### src/rtl/tcm_arbiter_if.sv
// -----------------------------------------------------------------------------
// tcm_arbiter_if
// Requester-side command/response bundle for one port of tcm_arbiter.
//   cmd_valid / cmd_ready      : command handshake (requester -> arbiter)
//   cmd_addr                   : byte address
//   cmd_we / cmd_wem / cmd_wdata : write flag, byte mask, write data
//   rsp_valid / rsp_ready      : response handshake (arbiter -> requester)
//   rsp_rdata / rsp_err        : read data (0 for writes), access error
// Modports: master = requester view, slave = arbiter view.
// -----------------------------------------------------------------------------
interface tcm_arbiter_if #(
    parameter int AW = 32,
    parameter int DW = 32,
    parameter int MW = 4
);
    logic          cmd_valid;
    logic          cmd_ready;
    logic [AW-1:0] cmd_addr;
    logic          cmd_we;
    logic [MW-1:0] cmd_wem;
    logic [DW-1:0] cmd_wdata;
    logic          rsp_valid;
    logic          rsp_ready;
    logic [DW-1:0] rsp_rdata;
    logic          rsp_err;

    modport master (
        output cmd_valid, cmd_addr, cmd_we, cmd_wem, cmd_wdata, rsp_ready,
        input  cmd_ready, rsp_valid, rsp_rdata, rsp_err
    );

    modport slave (
        input  cmd_valid, cmd_addr, cmd_we, cmd_wem, cmd_wdata, rsp_ready,
        output cmd_ready, rsp_valid, rsp_rdata, rsp_err
    );
endinterface

### src/rtl/tcm_arbiter.sv
// -----------------------------------------------------------------------------
// tcm_arbiter
// Round-robin arbiter/sequencer sharing one single-port sim_ram between two
// requesters. At most one RAM command per cycle, one in-order response per
// accepted command, read data held stable while the response is back-pressured.
//
// Ports:
//   clk, rst_n        : clock, asynchronous active-low reset
//   m0, m1            : requester ports (tcm_arbiter_if.slave)
//   ram_addr          : word index to sim_ram
//   ram_din/we/wem    : write data, write enable, byte mask to sim_ram
//   ram_dout          : read data from sim_ram (1-cycle latency, latched addr)
//
// Optional feature (macro TCM_ARB_ADDR_CHK_EN): commands whose word index is
// >= DP are accepted, but never reach the RAM and respond with rdata=0, err=1.
// -----------------------------------------------------------------------------
module tcm_arbiter #(
    parameter int DP = 512,
    parameter int DW = 32,
    parameter int MW = 4,
    parameter int AW = 32
) (
    input  logic          clk,
    input  logic          rst_n,
    tcm_arbiter_if.slave  m0,
    tcm_arbiter_if.slave  m1,
    output logic [AW-1:0] ram_addr,
    output logic [DW-1:0] ram_din,
    output logic          ram_we,
    output logic [MW-1:0] ram_wem,
    input  logic [DW-1:0] ram_dout
);

`ifdef TCM_ARB_ADDR_CHK_EN
    localparam bit CHK_EN = 1'b1;
`else
    localparam bit CHK_EN = 1'b0;
`endif
    localparam logic [AW-1:0] DP_IDX = AW'(DP);

    typedef enum logic [1:0] {IDLE, RSP0, RSP1} state_t;

    state_t        state_q;
    logic          rr_ptr_q;       // 0: m0 wins a tie, 1: m1 wins a tie
    logic [AW-1:0] last_rd_idx_q;  // word index of the most recent issued read
    logic          rsp_wr_q;       // pending response belongs to a write
    logic          rsp_err_q;      // pending response is an out-of-range access

    logic          hs0, hs1, win;
    logic          gnt0, gnt1, issue;
    logic [AW-1:0] sel_addr, sel_idx;
    logic          sel_we;
    logic [MW-1:0] sel_wem;
    logic [DW-1:0] sel_wdata;
    logic          oor;
    logic          ram_go;         // issued command actually touches the RAM

    always_comb begin
        hs0   = (state_q == RSP0) && m0.rsp_ready;
        hs1   = (state_q == RSP1) && m1.rsp_ready;
        // New commands only when nothing is owed or the owed response retires
        // this cycle, so a held read can never be disturbed.
        win   = (state_q == IDLE) || hs0 || hs1;
        gnt0  = win && m0.cmd_valid && (!m1.cmd_valid || !rr_ptr_q);
        gnt1  = win && m1.cmd_valid && (!m0.cmd_valid ||  rr_ptr_q);
        issue = gnt0 || gnt1;

        sel_addr  = gnt1 ? m1.cmd_addr  : m0.cmd_addr;
        sel_we    = gnt1 ? m1.cmd_we    : m0.cmd_we;
        sel_wem   = gnt1 ? m1.cmd_wem   : m0.cmd_wem;
        sel_wdata = gnt1 ? m1.cmd_wdata : m0.cmd_wdata;
        // Byte address to word index; the shift drops the byte-lane bits.
        sel_idx   = sel_addr >> 2;
        oor       = CHK_EN && (sel_idx >= DP_IDX);
        ram_go    = issue && !oor;

        m0.cmd_ready = gnt0;
        m1.cmd_ready = gnt1;

        // When idle or suppressed, re-present the last read index so the RAM
        // re-latches the same word and ram_dout stays put.
        ram_addr = ram_go ? sel_idx : last_rd_idx_q;
        ram_we   = ram_go && sel_we;
        ram_wem  = ram_we ? sel_wem : '0;
        ram_din  = ram_go ? sel_wdata : '0;

        m0.rsp_valid = (state_q == RSP0);
        m1.rsp_valid = (state_q == RSP1);
        m0.rsp_rdata = (m0.rsp_valid && !rsp_wr_q && !rsp_err_q) ? ram_dout : '0;
        m1.rsp_rdata = (m1.rsp_valid && !rsp_wr_q && !rsp_err_q) ? ram_dout : '0;
        m0.rsp_err   = m0.rsp_valid && rsp_err_q;
        m1.rsp_err   = m1.rsp_valid && rsp_err_q;
    end

    always_ff @(posedge clk or negedge rst_n) begin
        if (!rst_n) begin
            state_q       <= IDLE;
            rr_ptr_q      <= 1'b0;
            last_rd_idx_q <= '0;
            rsp_wr_q      <= 1'b0;
            rsp_err_q     <= 1'b0;
        end else if (issue) begin
            state_q   <= gnt1 ? RSP1 : RSP0;
            rr_ptr_q  <= gnt0;
            rsp_wr_q  <= sel_we;
            rsp_err_q <= oor;
            if (!sel_we && !oor) begin
                last_rd_idx_q <= sel_idx;
            end
        end else if (hs0 || hs1) begin
            state_q <= IDLE;
        end
    end

endmodule

### src/flat_wrapper.sv
// flat-port wrapper written by rule: the top's interface ports become plain ports
module tcm_arbiter_flat 
#(
    parameter int DP = 512,
    parameter int DW = 32,
    parameter int MW = 4,
    parameter int AW = 32
)
  (clk, rst_n, ram_addr, ram_din, ram_we, ram_wem, ram_dout, m0_cmd_valid, m0_cmd_addr, m0_cmd_we, m0_cmd_wem, m0_cmd_wdata, m0_rsp_ready, m0_cmd_ready, m0_rsp_valid, m0_rsp_rdata, m0_rsp_err, m1_cmd_valid, m1_cmd_addr, m1_cmd_we, m1_cmd_wem, m1_cmd_wdata, m1_rsp_ready, m1_cmd_ready, m1_rsp_valid, m1_rsp_rdata, m1_rsp_err);
  tcm_arbiter_if #(.AW(AW), .DW(DW), .MW(MW)) m0_i ();
  tcm_arbiter_if #(.AW(AW), .DW(DW), .MW(MW)) m1_i ();
  input  logic clk;
  input  logic rst_n;
  output logic [AW-1:0] ram_addr;
  output logic [DW-1:0] ram_din;
  output logic ram_we;
  output logic [MW-1:0] ram_wem;
  input  logic [DW-1:0] ram_dout;
  input wire logic [$bits(m0_i.cmd_valid)-1:0] m0_cmd_valid;
  input wire logic [$bits(m0_i.cmd_addr)-1:0] m0_cmd_addr;
  input wire logic [$bits(m0_i.cmd_we)-1:0] m0_cmd_we;
  input wire logic [$bits(m0_i.cmd_wem)-1:0] m0_cmd_wem;
  input wire logic [$bits(m0_i.cmd_wdata)-1:0] m0_cmd_wdata;
  input wire logic [$bits(m0_i.rsp_ready)-1:0] m0_rsp_ready;
  output wire logic [$bits(m0_i.cmd_ready)-1:0] m0_cmd_ready;
  output wire logic [$bits(m0_i.rsp_valid)-1:0] m0_rsp_valid;
  output wire logic [$bits(m0_i.rsp_rdata)-1:0] m0_rsp_rdata;
  output wire logic [$bits(m0_i.rsp_err)-1:0] m0_rsp_err;
  input wire logic [$bits(m1_i.cmd_valid)-1:0] m1_cmd_valid;
  input wire logic [$bits(m1_i.cmd_addr)-1:0] m1_cmd_addr;
  input wire logic [$bits(m1_i.cmd_we)-1:0] m1_cmd_we;
  input wire logic [$bits(m1_i.cmd_wem)-1:0] m1_cmd_wem;
  input wire logic [$bits(m1_i.cmd_wdata)-1:0] m1_cmd_wdata;
  input wire logic [$bits(m1_i.rsp_ready)-1:0] m1_rsp_ready;
  output wire logic [$bits(m1_i.cmd_ready)-1:0] m1_cmd_ready;
  output wire logic [$bits(m1_i.rsp_valid)-1:0] m1_rsp_valid;
  output wire logic [$bits(m1_i.rsp_rdata)-1:0] m1_rsp_rdata;
  output wire logic [$bits(m1_i.rsp_err)-1:0] m1_rsp_err;
  assign m0_i.cmd_valid = m0_cmd_valid;
  assign m0_i.cmd_addr = m0_cmd_addr;
  assign m0_i.cmd_we = m0_cmd_we;
  assign m0_i.cmd_wem = m0_cmd_wem;
  assign m0_i.cmd_wdata = m0_cmd_wdata;
  assign m0_i.rsp_ready = m0_rsp_ready;
  assign m0_cmd_ready = m0_i.cmd_ready;
  assign m0_rsp_valid = m0_i.rsp_valid;
  assign m0_rsp_rdata = m0_i.rsp_rdata;
  assign m0_rsp_err = m0_i.rsp_err;
  assign m1_i.cmd_valid = m1_cmd_valid;
  assign m1_i.cmd_addr = m1_cmd_addr;
  assign m1_i.cmd_we = m1_cmd_we;
  assign m1_i.cmd_wem = m1_cmd_wem;
  assign m1_i.cmd_wdata = m1_cmd_wdata;
  assign m1_i.rsp_ready = m1_rsp_ready;
  assign m1_cmd_ready = m1_i.cmd_ready;
  assign m1_rsp_valid = m1_i.rsp_valid;
  assign m1_rsp_rdata = m1_i.rsp_rdata;
  assign m1_rsp_err = m1_i.rsp_err;
  tcm_arbiter #(.DP(DP), .DW(DW), .MW(MW), .AW(AW)) u_core (.clk(clk), .rst_n(rst_n), .m0(m0_i), .m1(m1_i), .ram_addr(ram_addr), .ram_din(ram_din), .ram_we(ram_we), .ram_wem(ram_wem), .ram_dout(ram_dout));
endmodule
### config.mk
export PLATFORM = ihp-sg13g2
export DESIGN_NAME = tcm_arbiter_flat
export DESIGN_NICKNAME = d
export VERILOG_FILES = /design/src/rtl/tcm_arbiter_if.sv /design/src/rtl/tcm_arbiter.sv /design/src/flat_wrapper.sv
export SDC_FILE = /design/constraint.sdc
export NUM_CORES = 1
export LEC_CHECK = 0
export BUFFER_PORTS_ARGS = -buffer_cell sg13g2_buf_2
export CAP_MARGIN = 20
export CORE_ASPECT_RATIO = 0.8
export CORE_UTILIZATION = 37
export CTS_BUF_LIST = sg13g2_buf_8 sg13g2_buf_16
export DETAILED_ROUTE_END_ITERATION = 10
export GPL_ROUTABILITY_DRIVEN = 0
export PLACE_DENSITY_LB_ADDON = 0.1
export SLEW_MARGIN = 5
export SYNTH_ARGS = -nofsm -noshare
export SYNTH_HDL_FRONTEND = slang
export SYNTH_SLANG_ARGS = --single-unit
### constraint.sdc
create_clock -name clk -period 1.1 [get_ports clk]
set_input_delay 0.165 -clock clk [delete_from_list [all_inputs] [get_ports clk]]
set_output_delay 0.165 -clock clk [all_outputs]
set_load 0.05 [all_outputs]
==> flow_summary_export.csv <==
group,metric,value,unit
run_status,status,"complete, but fails checks",
run_status,violations,"setup timing",
sta,drv_fanout,0,
clock_tree,cts.sinks,34,
clock_tree,cts_tree,"done",
route,route.vias.total,4465,
critical_path,cp-startpoint,"u_core.state_q[1]",
route,postRouteAntennaNets,0,
place,hpwl,17000,µm
logic_synthesis,yosysTopAreaCell,"mux2_1",
cells_and_area,final_design_area_no_fill,0.0126,mm²
logic_synthesis,ys.flop_type,"dfrbpq_1",
logic_synthesis,synthXorXnorAreaFrac,0,%
critical_path,crit_path_start_kind,"flip-flop",
die,rows,28,
critical_path,cp-end-kind,"primary output",
logic_synthesis,yosysSeqAreaShare,29.9,%
logic_synthesis,yosys-top-cells-area,"mux2_1 (31%), dfrbpq_1 (30%), and2_1 (12%)",
route,drc,0,
sta,post-route-min-period,1.43,ns
route,wl_metal2,14900,µm
die,tap_cells,0,
logic_synthesis,synth_comb_area_leader,"multiplexers",
cells_and_area,synthToLayoutAreaGrowth,126,%
route,avgViaCountPerCell,5.65,
critical_path,r2r_end,"u_core.last_rd_idx_q[18]",
logic_synthesis,synth.distinct_cells,22,
logic_synthesis,syn_inst,359,
route,dr.pass1.iters,5,
global_route,first_global_vias,4456,
die,die_height,145,µm
clock_tree,clockBufferDepth,2,
clock_tree,htreeDepth,3,
route,wl_metal3,10100,µm
critical_path,worstPathRequired,0.94,ns
logic_synthesis,synth.most_common_cell,"mux2_1",
cells_and_area,nets,962,
critical_path,reg2reg_from,"u_core.state_q[1]",
route,wl,27200,µm
clock_tree,cts-hold-fix-buffers,0,
sta,max_slew_margin,90.9,%
sta,worst_slack,-0.327,ns
cells_and_area,multi_input_area,0.00374,mm²
logic_synthesis,synth_top_area_share,30.6,%
clock_tree,insertion_delay,0.17,ns
power,total_power,0.0143,W
clock_tree,path_clk_slew,0.03,ns
global_route,grt_max_degree,9,
logic_synthesis,synth_area_per_cell,15.5,µm²
critical_path,arrival,1.26,ns
die,die_x,172,µm
global_route,grt_pass1_wl,36300,µm
critical_path,critical_path_class,"flip-flop to primary output",
critical_path,reg2regPathDepth,9,
logic_synthesis,ys.warnings.count,1,
route,top_layer,"Metal4",
route,drt_iter0_drc,359,
die,dieArea,0.0250,mm²
global_route,antenna_found_initial,0,
critical_path,cp_max_fo,3,
place,postPlaceCellArea,0.00937,mm²
sta,period_share,130,%
route,wl_per_cell,34.5,µm
cells_and_area,fill_cells,402,
logic_synthesis,synthMuxAreaShare,30.6,%
logic_synthesis,yosys.area_share.simple,22.7,%
critical_path,r2r_slack,-0.14,ns
cells_and_area,regArea,0.00167,mm²
sta,maxSlewViolCount,0,
sta,worst_pin_slew,0.229,ns
clock_tree,cts_made_buffers,9,
sta,clock_skew,0.00152,ns
logic_synthesis,ys_top_cells_by_count,"mux2_1 (94), and2_1 (71), nand2_1 (67)",
die,ios,315,
logic_synthesis,synth-compound-area-share,6.73,%
logic_synthesis,syn-cell-area,0.00558,mm²
flow_run,drv_cap,0,
hold_path,min_path_type,"input port to asynchronous set/reset pin",
sta,fin_tns_setup,-35.94,ns
global_route,grt_usage,13.1,%
power,vdd_ir_drop_max,30.1,mV
route,wl_metal4,2240,µm
critical_path,crit_end,"m0_rsp_valid",
power,p_leak,337,nW
logic_synthesis,synth-seq-cells,34,
sta,rsz0062_at_grt,"true",
cells_and_area,diodes,0,
place,io_buffers,306,
cells_and_area,drive_gt1_share,65.4,%
die,start_util,38.5,%
sta,hold_violations,0,
sta,finalSetupViolCount,164,
clock_tree,cts_root_buf,"buf_8",
place,pre_cts_ws,-0.325,ns
power,powerDensity,1140,mW/mm²
die,coreArea,0.0145,mm²
global_route,grt_overflow,0,
sta,timing.fmax,701,MHz
## stage by stage
stage / utilization [%] / std cells / hold slack, ns
4_1_cts: 85.4 / 778 / 0.231
3_5_place_dp: 64.7 / 733 / 0.303
2_1_floorplan: - / 362 / 0.262
6_report: 87.1 / 790 / 0.233
3_3_place_gp: 64.6 / 732 / 0.293
5_1_grt: 87.1 / 790 / 0.225
## cells by family after synthesis
kind of cell           count (synthesis)
buffers and inverters                 37
AND/OR/NAND/NOR                      153
other                                  1
AO/OA/AOI/OAI                         40
multiplexers                          94
flip-flops                            34
## critical path, cell delays in order (launching register included)
cell,delay (ns)
dfrbpq_2,0.19
buf_1,0.10
buf_8,0.09
buf_1,0.07
nor2b_2,0.05
buf_1,0.10
buf_1,0.11
buf_1,0.09
buf_1,0.07
buf_1,0.06
buf_2,0.07
buf_8,0.09
## cells in the final DEF (no fill, tap or decap), drive strengths merged
| cell | instances |
|---|---|
| a21o | 3 |
| a21oi | 34 |
| a22oi | 1 |
| and2 | 71 |
| buf | 457 |
| dfrbpq | 34 |
| inv | 8 |
| mux2 | 94 |
| nand2 | 67 |
| nand2b | 3 |
| nand3 | 2 |
| nor2 | 4 |
| nor2b | 5 |
| o21ai | 2 |
| or2 | 1 |
| tielo | 4 |
## worst min-delay path by stage
stage                     from                       end  depth (start not counted)
6_report                 rst_n  u_core.last_rd_idx_q[21]                          1
3_3_place_gp   u_core.rsp_wr_q           u_core.rsp_wr_q                          2
5_1_grt                  rst_n  u_core.last_rd_idx_q[21]                          1
2_1_floorplan            rst_n   u_core.last_rd_idx_q[0]                          0
3_5_place_dp   u_core.rsp_wr_q           u_core.rsp_wr_q                          2
4_1_cts                  rst_n  u_core.last_rd_idx_q[21]                          1
## registers in the layout, indices dropped and copies added (netlist names)
register and cells:
u_core.rsp_wr_q 1, u_core.state_q 2, u_core.last_rd_idx_q 30, u_core.rr_ptr_q 1
## per-layer routing
| layer | vias up | track usage (%) |
|---|---|---|
| Metal2 | 2138 | 35.8 |
| Metal1 | 2079 | - |
| Metal4 | 0 | 0.881 |
| Metal5 | - | 0 |
| Metal3 | 248 | 17.5 |
## report_power, final
group          switching (W)  internal [W]  total, W
logic                0.00483       0.00578    0.0106
registers           0.000214       0.00253   0.00275
clock network       0.000350      0.000616  0.000965
total                0.00540       0.00892    0.0143
## layout make-up
type | instances | share of cell area [%]
sequential | 34 | 13.2
tie | 4 | 0.230
clock buffer | 9 | 1.68
clock inverter | 6 | 0.259
multi-input combinational | 287 | 29.7
timing repair buffer | 448 | 54.9
inverter | 2 | 0.0863
## timing repair
item	CTS	global route
endpoints found under the hold margin	0	0
resized for setup	325	28
setup endpoints to repair	151	166
pin swaps	33	3
setup buffers	35	17
Note: power is estimated with default switching activity, not from simulation.
